File: src/rtl/modulo_pago.sv
// ---------------------------------------------------------------------------
// modulo_pago
// Payment responder for the coffee-machine controller. Latches a price when
// the beverage FSM issues a charge request, accumulates coins from the coin
// acceptor, and reports payment (with change) or a full refund on cancel or
// inactivity timeout. All amounts are in 50-colon units.
//
// Ports:
//   clk              in   system clock, rising edge
//   reset_n          in   asynchronous active-low reset
//   precio[3:0]      in   price code (0001..1000 valid)
//   cobrar           in   charge request, sampled in IDLE
//   cancelar         in   user cancel, sampled in COBRANDO
//   moneda_valida    in   coin strobe, one coin per asserted cycle
//   moneda[1:0]      in   coin value 01=50, 10=100, 11=500, 00=reject
//   PAGO_RECIBIDO    out  one-cycle pulse, price covered
//   cambio[6:0]      out  change / refund amount
//   cambio_valido    out  one-cycle pulse qualifying cambio
//   devolucion       out  one-cycle pulse, refund (cancel/timeout)
//   monto_acumulado  out  running credit
//   ocupado          out  high while a transaction is in progress
//   error_precio     out  one-cycle pulse, invalid price on cobrar
//   moneda_rechazada out  one-cycle pulse, coin not accepted
// ---------------------------------------------------------------------------
module modulo_pago #(
    parameter logic [7:0] TIMEOUT = 8'd10
) (
    input  logic       clk,
    input  logic       reset_n,
    input  logic [3:0] precio,
    input  logic       cobrar,
    input  logic       cancelar,
    input  logic       moneda_valida,
    input  logic [1:0] moneda,
    output logic       PAGO_RECIBIDO,
    output logic [6:0] cambio,
    output logic       cambio_valido,
    output logic       devolucion,
    output logic [6:0] monto_acumulado,
    output logic       ocupado,
    output logic       error_precio,
    output logic       moneda_rechazada
);

    typedef enum logic [1:0] {
        IDLE     = 2'd0,
        COBRANDO = 2'd1,
        PAGADO   = 2'd2,
        DEVOLVER = 2'd3
    } state_t;

    state_t     r_state, w_state_next;
    logic [6:0] r_target, w_target_next;
    logic [6:0] r_monto, w_monto_next;
    logic [7:0] r_timer, w_timer_next;
    logic [6:0] r_cambio, w_cambio_next;
    logic       r_pago, w_pago_next;
    logic       r_cambio_valido, w_cambio_valido_next;
    logic       r_devolucion, w_devolucion_next;
    logic       r_ocupado, w_ocupado_next;
    logic       r_error_precio, w_error_precio_next;
    logic       r_rechazada, w_rechazada_next;

    logic [6:0] w_price_units;
    logic       w_price_ok;
    logic [6:0] w_coin_units;
    logic       w_coin_ok;
    logic [6:0] w_suma;
    logic [7:0] w_timer_last;

    // Price code to target credit.
    always_comb begin
        w_price_units = 7'd0;
        w_price_ok    = 1'b1;
        case (precio)
            4'b0001: w_price_units = 7'd10;
            4'b0010: w_price_units = 7'd20;
            4'b0011: w_price_units = 7'd30;
            4'b0100: w_price_units = 7'd15;
            4'b0101: w_price_units = 7'd25;
            4'b0110: w_price_units = 7'd35;
            4'b0111: w_price_units = 7'd40;
            4'b1000: w_price_units = 7'd45;
            default: w_price_ok    = 1'b0;
        endcase
    end

    always_comb begin
        w_coin_units = 7'd0;
        case (moneda)
            2'b01:   w_coin_units = 7'd1;
            2'b10:   w_coin_units = 7'd2;
            2'b11:   w_coin_units = 7'd10;
            default: w_coin_units = 7'd0;
        endcase
    end

    assign w_coin_ok    = moneda_valida && (moneda != 2'b00);
    // Credit including this cycle's coin; at most 44 + 10, so 7 bits suffice.
    assign w_suma       = r_monto + (w_coin_ok ? w_coin_units : 7'd0);
    assign w_timer_last = TIMEOUT - 8'd1;

    always_comb begin
        w_state_next         = r_state;
        w_target_next        = r_target;
        w_monto_next         = r_monto;
        w_timer_next         = r_timer;
        w_cambio_next        = r_cambio;
        w_pago_next          = 1'b0;
        w_cambio_valido_next = 1'b0;
        w_devolucion_next    = 1'b0;
        w_error_precio_next  = 1'b0;
        w_rechazada_next     = 1'b0;

        case (r_state)
            IDLE: begin
                w_rechazada_next = moneda_valida;
                if (cobrar) begin
                    if (w_price_ok) begin
                        w_target_next = w_price_units;
                        w_monto_next  = 7'd0;
                        w_timer_next  = 8'd0;
                        w_cambio_next = 7'd0;
                        w_state_next  = COBRANDO;
                    end else begin
                        w_error_precio_next = 1'b1;
                    end
                end
            end
            COBRANDO: begin
                w_rechazada_next = moneda_valida && (moneda == 2'b00);
                // Payment outranks cancel and timeout so a covering coin is
                // never refunded.
                if (w_suma >= r_target) begin
                    w_state_next         = PAGADO;
                    w_cambio_next        = w_suma - r_target;
                    w_monto_next         = w_suma;
                    w_pago_next          = 1'b1;
                    w_cambio_valido_next = 1'b1;
                end else if (cancelar) begin
                    w_state_next         = DEVOLVER;
                    w_cambio_next        = w_suma;
                    w_devolucion_next    = 1'b1;
                    w_cambio_valido_next = 1'b1;
                end else if (!w_coin_ok && (r_timer == w_timer_last)) begin
                    w_state_next         = DEVOLVER;
                    w_cambio_next        = r_monto;
                    w_devolucion_next    = 1'b1;
                    w_cambio_valido_next = 1'b1;
                end else begin
                    w_monto_next = w_suma;
                    // Rejected coins do not count as activity.
                    w_timer_next = w_coin_ok ? 8'd0 : r_timer + 8'd1;
                end
            end
            PAGADO, DEVOLVER: begin
                w_rechazada_next = moneda_valida;
                w_monto_next     = 7'd0;
                w_state_next     = IDLE;
            end
            default: w_state_next = IDLE;
        endcase

        w_ocupado_next = (w_state_next != IDLE);
    end

    always_ff @(posedge clk or negedge reset_n) begin
        if (!reset_n) begin
            r_state         <= IDLE;
            r_target        <= 7'd0;
            r_monto         <= 7'd0;
            r_timer         <= 8'd0;
            r_cambio        <= 7'd0;
            r_pago          <= 1'b0;
            r_cambio_valido <= 1'b0;
            r_devolucion    <= 1'b0;
            r_ocupado       <= 1'b0;
            r_error_precio  <= 1'b0;
            r_rechazada     <= 1'b0;
        end else begin
            r_state         <= w_state_next;
            r_target        <= w_target_next;
            r_monto         <= w_monto_next;
            r_timer         <= w_timer_next;
            r_cambio        <= w_cambio_next;
            r_pago          <= w_pago_next;
            r_cambio_valido <= w_cambio_valido_next;
            r_devolucion    <= w_devolucion_next;
            r_ocupado       <= w_ocupado_next;
            r_error_precio  <= w_error_precio_next;
            r_rechazada     <= w_rechazada_next;
        end
    end

    assign PAGO_RECIBIDO    = r_pago;
    assign cambio           = r_cambio;
    assign cambio_valido    = r_cambio_valido;
    assign devolucion       = r_devolucion;
    assign monto_acumulado  = r_monto;
    assign ocupado          = r_ocupado;
    assign error_precio     = r_error_precio;
    assign moneda_rechazada = r_rechazada;

endmodule

File: config.mk
export PLATFORM = ihp-sg13g2
export DESIGN_NAME = modulo_pago
export DESIGN_NICKNAME = d
export VERILOG_FILES = /design/src/rtl/modulo_pago.sv
export SDC_FILE = /design/constraint.sdc
export NUM_CORES = 1
export LEC_CHECK = 0
export BUFFER_PORTS_ARGS = -buffer_cell sg13g2_buf_2
export CORE_ASPECT_RATIO = 1.25
export CORE_UTILIZATION = 39
export CTS_CLUSTER_DIAMETER = 200
export CTS_CLUSTER_SIZE = 6
export DETAILED_ROUTE_END_ITERATION = 8
export MAX_ROUTING_LAYER = Metal4
export PLACE_DENSITY = 0.58
export SKIP_CTS_REPAIR_TIMING = 1
export SLEW_MARGIN = 20
export SYNTH_ARGS = -nofsm -noshare
export SYNTH_HDL_FRONTEND = slang
export SYNTH_SLANG_ARGS = --single-unit
export TNS_END_PERCENT = 50
File: constraint.sdc
create_clock -name clk -period 2.3 [get_ports clk]
set_input_delay 0.345 -clock clk [delete_from_list [all_inputs] [get_ports clk]]
set_output_delay 0.345 -clock clk [all_outputs]
set_load 0.02 [all_outputs]
# Yosys cells after proc, flatten, opt, wreduce, memory -nomap -nowiden
# Index checks and enable logic that the tools add are counted.
[word_totals]
reg_bits = 37
elab_cells = 93
input_bits = 11
[op_classes]
n_reduce_logical = 16
n_addsub = 3
n_eq_ne = 23
n_mux = 39
order_cmp = 1
[ops]
columns = ["cell", "n"]
rows = [
  ["$mux 7", 9],
  ["$mux 8", 6],
  ["$pmux 6 s8", 1],
  ["$pmux 7 s3", 1],
  ["$eq 4x3->1 const B", 4],
  ["$pmux 8 s2", 1],
  ["$pmux 7 s2", 1],
  ["$mux 1", 12],
  ["$pmux 4 s3", 1],
  ["$mux 2", 5],
  ["$ne 2x2->1 const B", 5],
  ["$add 8x1->8 const B", 1],
  ["$eq 2x2->1 const B", 4],
  ["$eq 4x2->1 const B", 2],
  ["$eq 8x4->1 const B", 1],
  ["$reduce_and 4->1", 2],
  ["$reduce_or 8->1", 1],
  ["$add 7x7->7", 1],
  ["$ge 7x7->1", 1],
  ["$sub 7x7->7", 1],
  ["$ne 3x3->1 const B", 2],
  ["$pmux 2 s3", 1],
  ["$reduce_and 6->1", 1],
  ["$reduce_bool 2->1", 3],
  ["11 further kinds", 15],
]

# Longest topological paths before layout
# Gate-level depths: netlist (run 1).
[depth]
word_depth = 9
depth_mapped = 13

# Least setup slack after synthesis (run 1)
# Ideal clock, no wire load.
[synth_timing]
kind = "in2reg"
start = "in moneda[0]"
end = "reg r_timer[3]"
arrival_ns = 1.876
setup_slack_ns = 0.296
required_time_ns = 2.172
path_stages = 11
path_cell_list = "buf_2 nand2_1 a221oi_1 a21oi_2 or3_1 a21oi_2 o21ai_1 buf_4 nor4_2 nand4_1 a22oi_1"
[synth_via]
elab_chain_len = 7
[synth_lines]
columns = ["item", "line", "source"]
rows = [
  ["start: declaration", "34", "input logic [1:0] moneda,"],
  ["$eq 2x2->1 (tied with other cells)", "90", "case (moneda)"],
  ["$pmux 4 s3 or $logic_and 1x1->1 (tied branches)", "90, 98", ""],
  ["$mux 7 or $mux 8 (tied branches)", "100, 153", ""],
  ["$add 7x7->7 or $mux 8 (tied branches)", "100, 145", ""],
  ["$ge 7x7->1 or $mux 8 (tied branches)", "134, 140", ""],
  ["$ne 2x2->1 (no line) or $mux 8 (tied branches)", "--", ""],
  ["$reduce_and 6->1 (no line) or $pmux 8 s2 (tied branches)", "--", ""],
  ["end signal: assignment", "184", "r_timer <= w_timer_next;"],
  ["end: declaration", "55", "logic [7:0] r_timer, w_timer_next;"],
]
# Several ways; a longest one is shown, not always the timed one. The select of a mux whose other input is x is not followed.
# A chain may end at the register's enable or synchronous reset.

# Worst setup path in the final report (run 1)
[layout_timing]
start = "reg r_monto[1] (netlist: monto_acumulado[1])"
end = "reg r_timer[3]"
[layout_via]
elab_chain_len = 4
[layout_lines]
columns = ["item", "line", "source"]
rows = [
  ["start: declaration", "54", "logic [6:0] r_monto, w_monto_next;"],
  ["start signal: assignment", "183", "r_monto <= w_monto_next;"],
  ["$add 7x7->7", "100", "assign w_suma = r_monto + (w_coin_ok ? w_coin_units : 7'd0);"],
  ["$ge 7x7->1", "134", "if (w_suma >= r_target) begin"],
  ["$ne 2x2->1 (no line)", "--", ""],
  ["$reduce_and 6->1 (no line)", "--", ""],
]
# Every way passes these cells.

==> metrics.md, run 1 <==
| Metric | Value |
|---|---|
| Worst-Margin Slew | `260 ps` |
| Max-fanout violation count | `0` |
| Area leader, netlist | `dfrbpq_1` |
| Area delta synth->final | `11.1%` |
| Most common flop cell mapped by yosys | `dfrbpq_1` |
| Antenna violations before repair | `0` |
| Pleak | `between 400 and 500 nW` |
| Num ports | `31` |
| Footprint of the multi-input gates | `approximately 0.0029 mm²` |
| Worst path most repeated cell | `buf_2` |
| P per Cell Area | `460 mW/mm²` |
| Vias | `2669` |
| Hold Path Depth | `2` |
| Clock slew at reported path FFs | `approximately 40 ps` |
| Die ar. | `approximately 0.022 mm²` |
| Hold EP | `cambio[0]` |
| Yosys warns | `1` |
| Syn_nets | `~380` |
| Top routing layer in use | `Metal4` |
| Total Routing Usage GR | `just under 9%` |
| Fin crit period | `about 2100 ps` |
| Int Pwr | `0.00160 W` |
| Worst setup EP type | `flop` |
| CORE AREA | `around 0.012 mm²` |
| Count of input and output buffers | `30` |
| Main area contributors after synthesis | `dfrbpq_1 35%, o21ai_1 9.3%, nand2_1 4.8%, a21oi_1 4.6%, nor2_1 4.5%` |
| Sw Ratio | `between 30% and 40%` |
| F_max | `about 470 MHz` |
| Clock Latency Late Sink | `roughly 220 ps` |
| Fin. max-slew vios | `0` |
| Final routed DRC violation total | `0` |
| Die H | `about 160 µm` |
| Arrival time worst endpoint | `2210 ps` |
| Setup WS pre-CTS | `approximately 78 ps` |
| Vias in the first global route | `between 2000 and 3000` |
| FP Rows | `32` |
| Worst reg-to-reg path cell count | `13` |
| Metal4 WL post-DR | `~330 µm` |
| CP max FO | `8` |
| Cell family with most CP delay | `buffers and inverters` |
| Die width | `~140 µm` |
| Seq. cell area | `between 0.0015 and 0.002 mm²` |
| Cells after Synth | `about 370` |
| Global-route wire length before repair | `16000 µm` |
| Startpoint types | `flop` |
| Routed length on Metal2 | `5340 µm` |
| R2R Path End | `r_timer[3]` |
| First-pass detailed-route iteration total | `4` |
| WP depth | `13` |
| Relative max-transition margin | `about nine tenths` |
| Sequential share of power | `between 40 and 50%` |
| Post-DR vias/cell | `slightly above 6` |
| CTS Buffer Depth | `2` |
| Hold Path Class | `reg -> reg` |
| Routed length on Metal3 | `about 4300 µm` |
| Register bit count reported by yosys | `35` |
| Well-tap cell count | `0` |
| H-Tree Depth | `3` |
| Antenna diodes | `0` |
| Unrepaired setup endpoints after global routing | `false` |
| Number of max-cap violations | `0` |
| Maximum VDD drop | `7.73 mV` |
| Most numerous cell in the Yosys netlist | `o21ai_1` |
| CP Class | `reg -> reg` |
| Outcome | `completed` |
| Combinational power share | `42.1%` |
| WP buf/inv | `4` |
| TritonCTS clock tree | `done` |
| Initial Utilization | `40.6%` |
| DP Wirelength | `7950 µm` |
| Synth Cell Area | `slightly below 0.005 mm²` |
| Data required time of the worst path | `between 2000 and 2500 ps` |
| Sequential fraction of the synthesis area | `approximately a third` |
| Power Total | `0.00250 W` |
| Clock power frac | `around an eighth` |
| Final Hold Viols | `0` |
| Detailed-route wire length | `9920 µm` |
| # clock sinks | `35` |
| Switch Pwr | `between 0.0008 and 0.0009 W` |
| R2R Path Start | `monto_acumulado[1]` |
| Hold path startpoint | `cambio[0]` |
| Worst Setup SP | `monto_acumulado[1]` |
| Final period utilization | `between 90% and 100%` |
| Nets | `between 400 and 500` |
| Pin count of the biggest net entering global routing | `9` |
| Worst setup margin | `between 150 and 200 ps` |
| TNS Setup | `0 ps` |
| Crit-path max cell delay | `about 260 ps` |
| Final setup vio count | `0` |
| Syn avg cell area | `between 10 and 15 µm²` |
| Post-route ant nets | `0` |
| WL per Instance | `around 23 µm` |
| Total CTS buffers | `9` |
| Share of layout cells above drive strength 1 | `a little under an eighth` |
| Clock skew | `approximately 4.9 ps` |
| R2r setup slk | `between 150 and 200 ps` |
| Initial drt markers | `roughly 170` |
| CP cell instances | `buf_1 > nor2b_1 > a221oi_1 > buf_2 > a21oi_2 > or3_1 > a21oi_2 > o21ai_1 > buf_2 > nor4_2 > buf_2 > nand4_1 > a22oi_1` |
| Crit path max-delay cell type | `dfrbpq_1` |
| Gr ovfl total | `0` |
| Final GP Congestion | `~0.60` |
| Commonest cells in the netlist | `50 x o21ai_1, 35 x dfrbpq_1, 32 x nand2_1` |
| Synth top area share | `roughly a third` |
| Unique masters post-synth | `31` |
| Fill count | `roughly 770` |
| Clock Tree Root | `buf_4` |
## final cells by class
cell class / instances / area share [%]
sequential: 35 / 31.6
timing repair buffer: 72 / 10.9
inverter: 17 / 1.71
clock inverter: 5 / 0.502
clock buffer: 9 / 2.41
multi-input combinational: 290 / 52.9
## cell usage in the layout (no fill, tap or decap), types with 5 or more instances in the layout
cell      netlist  final
and2_1         16     16
o21ai_1        50     50
buf_1          18     35
nor3_1         13     13
inv_1          17     22
a22oi_1         8      8
nand4_1         6      6
and3_1          6      6
nor2_1         30     30
nor4_1          6      6
nand3b_1        5      5
a21oi_1        25     25
xor2_1          6      6
dfrbpq_1       35     35
nor2b_1        13     13
buf_2           4     37
mux2_1          9      9
a21o_1          9      9
nand3_1        19     19
or2_1           5      5
a221oi_1        7      7
nand2b_1        8      8
or3_1           5      5
xnor2_1         6      6
nand2_1        32     32
buf_4           1      9
## through the flow
stage / instance area (µm²) / std cells / hold WS (ps) / utilization [%]
after floorplan: 4880 / 366 / 281 / -
after global placement: 5260 / 413 / 282 / 43.8
after detailed placement: 5260 / 413 / 281 / 43.8
after CTS: 5420 / 427 / 294 / 45.1
after global routing: 5430 / 428 / 291 / 45.1
final: 5430 / 428 / 289 / 45.1
## worst max path at each step
stage,slack (ps),end
2_1_floorplan,300,r_timer[3]
4_1_cts,170,cambio[2]
5_1_grt,8,cambio[2]
3_3_place_gp,80,cambio[2]
6_report,180,r_timer[3]
3_5_place_dp,80,r_timer[3]
## power by group through the flow
stage                     registers [W]  clock network [W]  logic [W]
after floorplan                 0.00117                  0   0.000715
after global placement          0.00116                  0    0.00104
after detailed placement        0.00116                  0    0.00104
after CTS                       0.00116           0.000299    0.00105
after global routing            0.00118           0.000322    0.00118
final                           0.00115           0.000291    0.00105
## per-layer routing
metal | vias to the layer above | global-route usage [%]
Metal5 | - | -
Metal4 | 0 | 0
Metal3 | 48 | 10.1
Metal2 | 1189 | 16.2
Metal1 | 1432 | -
## registers in the layout, indices dropped and copies added, names as in the netlist
signal	flops
cambio_valido	1
PAGO_RECIBIDO	1
cambio	7
r_target	6
devolucion	1
monto_acumulado	7
r_timer	8
error_precio	1
r_state	1
ocupado	1
moneda_rechazada	1
## cell families (layout without fill, tap and decap cells)
group                  count (synthesis)  count (layout)  share of synthesized area (%)
buffers and inverters                 41             103                           6.09
AO/OA/AOI/OAI                        101             101                           20.7
XOR/XNOR                              12              12                           3.57
flip-flops                            35              35                           35.1
AND/OR/NAND/NOR                      168             168                           31.1
multiplexers                           9               9                           3.34
## worst min-delay path: stages, from the launching register on
cell	delay, ps
dfrbpq_1	180
nand3_1	40
o21ai_1	40
Note: power is estimated with default switching activity, not from simulation.
==> inputs of run 2 (changes only) <==
Settings changed: PLACE_DENSITY 0.58 to not set, PLACE_DENSITY_LB_ADDON set to 0.15.
==> run 2 against run 1 <==
Via count increased by 0.60%. Total power increased by 0.37%. First-iteration DRC count decreased by 6.4%. Critical path depth unchanged. Register-to-register slack improved by 40 ps. Maximum frequency increased by 2.1%. Design area increased by 0.33%. Worst hold slack got worse by 2.3 ps. Clock power increased by 3%. Worst setup slack improved by 43 ps. Die area unchanged. Cell count increased by 0.23%. Largest power group unchanged.
==> metrics.md, run 2 (synthesized netlist as in run 1, its figures left out) <==
| Metric | Value |
|---|---|
| CP Class | `reg -> reg` |
| Most common cell after layout, fill and taps aside | `o21ai_1` |
| Pleak | `approximately 430 nW` |
| Number of max-cap violations | `0` |
| Total Routing Usage GR | `a little under a tenth` |
| Antenna violations before repair | `0` |
| CORE AREA | `0.0120 mm²` |
| Area delta synth->final | `11.5%` |
| H-Tree Depth | `3` |
| Pin count of the biggest net entering global routing | `9` |
| Worst-Margin Slew | `about 290 ps` |
| Clock skew | `7.81 ps` |
| Vias in the first global route | `2752` |
| Crit-path max cell delay | `~280 ps` |
| CP cell instances | `buf_1 > nor2b_1 > a221oi_1 > a21oi_2 > or3_1 > a21oi_2 > o21ai_1 > buf_8 > buf_2 > buf_1 > and3_1 > a221oi_1 > nand3_1` |
| Setup WS pre-CTS | `about 60 ps` |
| Hold path startpoint | `cambio[4]` |
| TritonCTS clock tree | `done` |
| Sequential share of power | `a little under half` |
| Detailed-route wire length | `around 10000 µm` |
| Max FFs per register | `8` |
| Initial drt markers | `approximately 160` |
| Clock power frac | `about an eighth` |
| Nets | `~440` |
| Share of layout cells above drive strength 1 | `between 10 and 15%` |
| Final setup vio count | `0` |
| Final period utilization | `approximately 90%` |
| DP Wirelength | `around 8100 µm` |
| CP endpoint | `cambio[1]` |
| # clock sinks | `35` |
| Fin crit period | `around 2100 ps` |
| Hold Path Class | `reg -> reg` |
| CP max FO | `8` |
| TNS Setup | `0 ps` |
| F_max | `between 400 and 500 MHz` |
| CTS Buffer Depth | `2` |
| Int Pwr | `around 0.0016 W` |
| Die ar. | `0.0216 mm²` |
| Data required time of the worst path | `between 2000 and 2500 ps` |
| Vias | `2685` |
| Arrival time worst endpoint | `between 2000 and 2500 ps` |
| Switch Pwr | `~0.00090 W` |
| Clock Tree Root | `buf_4` |
| Die width | `135 µm` |
| WL per Instance | `23.7 µm` |
| FP Rows | `32` |
| WP depth | `13` |
| Worst setup EP type | `flop` |
| Count of input and output buffers | `30` |
| Fin. max-slew vios | `0` |
| Well-tap cell count | `0` |
| Num ports | `31` |
| Total CTS buffers | `9` |
| WP buf/inv | `4` |
| Combinational power share | `42.4%` |
| Outcome | `completed` |
| Clock Latency Late Sink | `~230 ps` |
| Final Hold Viols | `0` |
| Clock slew at reported path FFs | `40 ps` |
| R2r setup slk | `~230 ps` |
| Gr ovfl total | `0` |
| Global-route wire length before repair | `approximately 17000 µm` |
| Antenna diodes | `0` |
| Worst Setup SP | `monto_acumulado[1]` |
| Final routed DRC violation total | `0` |
| Sw Ratio | `around 36%` |
| Maximum VDD drop | `between 4 and 5 mV` |
| R2R Path Start | `monto_acumulado[1]` |
| Hold_ws | `287 ps` |
| First-pass detailed-route iteration total | `4` |
| Commonest cells after routing, fill and taps aside | `50 x o21ai_1, 38 x buf_1, 35 x dfrbpq_1, 34 x buf_2, 32 x nand2_1` |
| Startpoint types | `flop` |
| Crit path max-delay cell type | `a221oi_1` |
| R2R Path End | `cambio[1]` |
| Max-fanout violation count | `0` |
| P per Cell Area | `460 mW/mm²` |
| Die H | `between 150 and 200 µm` |
| Worst reg-to-reg path cell count | `13` |
| Relative max-transition margin | `between 80 and 90%` |
| Post-DR vias/cell | `~6.3` |
| Initial Utilization | `40.6%` |
| Final GP Congestion | `between 0.5 and 0.6` |
| Worst setup margin | `~230 ps` |
| Cell family with most CP delay | `compound AO/OA/AOI/OAI gates` |
| Unrepaired setup endpoints after global routing | `false` |
| Post-route ant nets | `0` |
| Largest Register | `r_timer` |
[run 2: area by class of cell]
cell class,count,area [µm²]
clock buffers,9,131
fillers,777,6580
flip-flops and latches,35,1710
repair buffers,73,608
inverters,17,92.5
multi-input cells,290,2870
clock inverters,5,27.2
[run 2: power by group through the flow]
stage                     Sequential (W)  Clock, W  Combinational [W]
after global routing             0.00117  0.000337            0.00119
after global placement           0.00115         0            0.00106
after floorplan                  0.00117         0           0.000715
after detailed placement         0.00116         0            0.00106
final                            0.00114  0.000299            0.00106
after CTS                        0.00115  0.000313            0.00106
[run 2: worst min path at each step]
stage | end | depth (start not counted)
2_1_floorplan | r_timer[4] | 2
6_report | cambio[4] | 2
5_1_grt | r_target[5] | 3
3_3_place_gp | cambio[4] | 2
3_5_place_dp | cambio[4] | 2
4_1_cts | cambio[4] | 2
[run 2: worst reg2reg max path, delay by kind of cell (launching register included)]
kind | cells | stage delay, ps
AO/OA/AOI/OAI | 5 | 760
AND/OR/NAND/NOR | 4 | 500
buffers and inverters | 4 | 470
flip-flops | 1 | 230
[run 2: per-stage QoR]
stage,util [%],total power [W],std cells,cell area [µm²]
2_1_floorplan,-,0.00189,366,4880
3_3_place_gp,43.9,0.00221,414,5280
3_5_place_dp,43.9,0.00222,414,5280
4_1_cts,45.2,0.00252,428,5440
5_1_grt,45.3,0.00269,429,5440
6_report,45.3,0.00250,429,5440
[run 2: layer usage]
layer   wire length (µm)  up-vias  global-route usage (%)  share of wire, %
Metal1                 -     1443                       -                 -
Metal2              5530     1200                    17.3                54
Metal3              4320       42                    10.3                43
Metal4               298        0                       0               2.9
Metal5                 0        -                       -                 0
==> inputs of run 3 (changes only) <==
Settings changed: CTS_BUF_LIST set to sg13g2_buf_8.
==> run 3 against run 2 <==
Total power up 6.7%. Utilization up 0.68 points. Via count up 0.74%. Maximum frequency down 0.48%. Sequential share of layout area down 0.47 points. Highest routed layer unchanged.
==> metrics.md, run 3 (synthesized netlist as in run 1, its figures left out) <==
| Metric | Value |
|---|---|
| Outcome | `completed` |
| Post-DR vias/cell | `roughly 6.3` |
| Clock skew | `3.34 ps` |
| TNS Setup | `0 ps` |
| Routed length on Metal2 | `5530 µm` |
| DP Wirelength | `between 8000 and 9000 µm` |
| Largest Register | `r_timer` |
| Worst path most repeated cell | `buf_2` |
| Vias | `roughly 2700` |
| CTS Buffer Depth | `2` |
| Switch Pwr | `0.000927 W` |
| Post-route ant nets | `0` |
| Fill count | `773` |
| Die ar. | `approximately 0.022 mm²` |
| Metal4 WL post-DR | `around 290 µm` |
| CP Class | `in -> reg` |
| Unrepaired setup endpoints after global routing | `false` |
| Relative max-transition margin | `between 80% and 90%` |
| Sw Ratio | `about 35%` |
| First-pass detailed-route iteration total | `4` |
| Most common cell after layout, fill and taps aside | `o21ai_1` |
| Global-route wire length before repair | `16700 µm` |
| H-Tree Depth | `3` |
| Die width | `135 µm` |
| Initial drt markers | `roughly 190` |
| FP Rows | `32` |
| Initial Utilization | `between 40% and 50%` |
| Data required time of the worst path | `between 2000 and 2500 ps` |
| Antenna diodes | `0` |
| Startpoint types | `input port` |
| Clock Latency Late Sink | `around 170 ps` |
| Final period utilization | `90.6%` |
| Metal2 Usage GRT | `between 10% and 20%` |
| Max FFs per register | `8` |
| Global route hottest layer | `Metal2` |
| R2R Path Start | `monto_acumulado[1]` |
| Antenna violations before repair | `0` |
| Total Routing Usage GR | `9.32%` |
| Fin crit period | `between 2000 and 2500 ps` |
| F_max | `slightly below 500 MHz` |
| Power Total | `roughly 0.0027 W` |
| CORE AREA | `0.0120 mm²` |
| Worst setup EP type | `flop` |
| R2r setup slk | `230 ps` |
| Well-tap cell count | `0` |
| Clock slew at reported path FFs | `approximately 30 ps` |
| R2R Path End | `cambio[2]` |
| P per Cell Area | `~480 mW/mm²` |
| Share of layout cells above drive strength 1 | `11.0%` |
| WL per Instance | `23.6 µm` |
| Max-fanout violation count | `0` |
| Clock Tree Root | `buf_8` |
| Fin. max-slew vios | `0` |
| Nets | `between 400 and 500` |
| # clock sinks | `35` |
| Arrival time worst endpoint | `2140 ps` |
| Pleak | `425 nW` |
| Area delta synth->final | `13.2%` |
| GR Layer Usage Metal3 | `between 10% and 20%` |
| Worst Setup SP | `moneda[1]` |
| Final routed DRC violation total | `0` |
| Final setup vio count | `0` |
| Number of max-cap violations | `0` |
| CP endpoint | `cambio[2]` |
| Worst reg-to-reg path cell count | `13` |
| Pin count of the biggest net entering global routing | `9` |
| Sequential share of power | `a little over two fifths` |
| CP cell instances | `buf_2 > buf_2 > nor2b_1 > a221oi_1 > a21oi_1 > or3_1 > a21oi_2 > o21ai_1 > buf_8 > buf_2 > buf_1 > nor3_1 > a221oi_1 > a21o_1` |
| Num ports | `31` |
| Metal4 GRT Util | `0%` |
| Combinational power share | `between 30% and 40%` |
| Worst-Margin Slew | `roughly 280 ps` |
| TritonCTS clock tree | `done` |
| Maximum VDD drop | `between 4 and 5 mV` |
| Crit-path max cell delay | `approximately 230 ps` |
| Final Hold Viols | `0` |
| Die H | `160 µm` |
| CP max FO | `8` |
| Vias in the first global route | `approximately 2800` |
| Clock power frac | `17.4%` |
| Gr ovfl total | `0` |
| Detailed-route wire length | `a little over 10000 µm` |
| Crit path max-delay cell type | `a221oi_1` |
| Final GP Congestion | `about 0.58` |
| Count of input and output buffers | `30` |
| Hold Path Class | `reg -> reg` |
| Total CTS buffers | `9` |
| Routed length on Metal3 | `4320 µm` |
| Commonest cells after routing, fill and taps aside | `50 x o21ai_1, 38 x buf_1, 35 x dfrbpq_1, 34 x buf_2, 32 x nand2_1` |
| Int Pwr | `approximately 0.0017 W` |
==> run 3: changes by cell type in the layout (fill, tap and decap cells not counted) <==
| cell | delta |
|---|---|
| buf_4 | -9 |
| buf_8 | +9 |
==> run 3: worst min-delay path by stage <==
stage                     from  cells after the start  slack [ps]         end
finish               cambio[4]                      2         280   cambio[4]
global route         cambio[0]                      2         310   cambio[0]
CTS                  cambio[4]                      2         290   cambio[4]
detailed placement   cambio[4]                      2         280   cambio[4]
global placement     cambio[4]                      2         280   cambio[4]
floorplan           r_timer[4]                      2         280  r_timer[4]
==> run 3: layout make-up <==
class | count | area, µm² | area share [%]
Multi-Input combinational cell | 290 | 2870 | 52.0
Sequential cell | 35 | 1710 | 31.0
Clock buffer | 9 | 212 | 3.84
Timing Repair Buffer | 73 | 608 | 11.0
Inverter | 17 | 92.5 | 1.67
Clock inverter | 5 | 27.2 | 0.493
==> run 3: worst max-delay path, delay by kind of cell <==
kind            cells  cell delay [ps]
compound gates      6              860
buf+inv             5              560
simple gates        3              370
==> run 3: stage by stage <==
step                utilization, %  hold slack (ps)  setup WS, ps  instance area (µm²)  instances
floorplan                        -              281           296                 4880        366
global placement              43.9              278           118                 5280        414
detailed placement            43.9              279          59.8                 5280        414
CTS                           45.9              287           196                 5520        428
global route                  46.0              308          15.9                 5520        429
finish                        46.0              283           217                 5520        429
==> run 3: power by group through the flow <==
stage          logic [W]  registers, W  clock network [W]
3_5_place_dp     0.00106       0.00116                  0
3_3_place_gp     0.00106       0.00115                  0
5_1_grt          0.00119       0.00117           0.000506
6_report         0.00106       0.00115           0.000464
2_1_floorplan   0.000715       0.00117                  0
4_1_cts          0.00106       0.00115           0.000480
==> run 3: per-layer routing <==
metal   vias up  part of all wire (%)
Metal4        0                   2.8
Metal5        -                     0
Metal3       45                    43
Metal2     1217                    55
Metal1     1443                     -
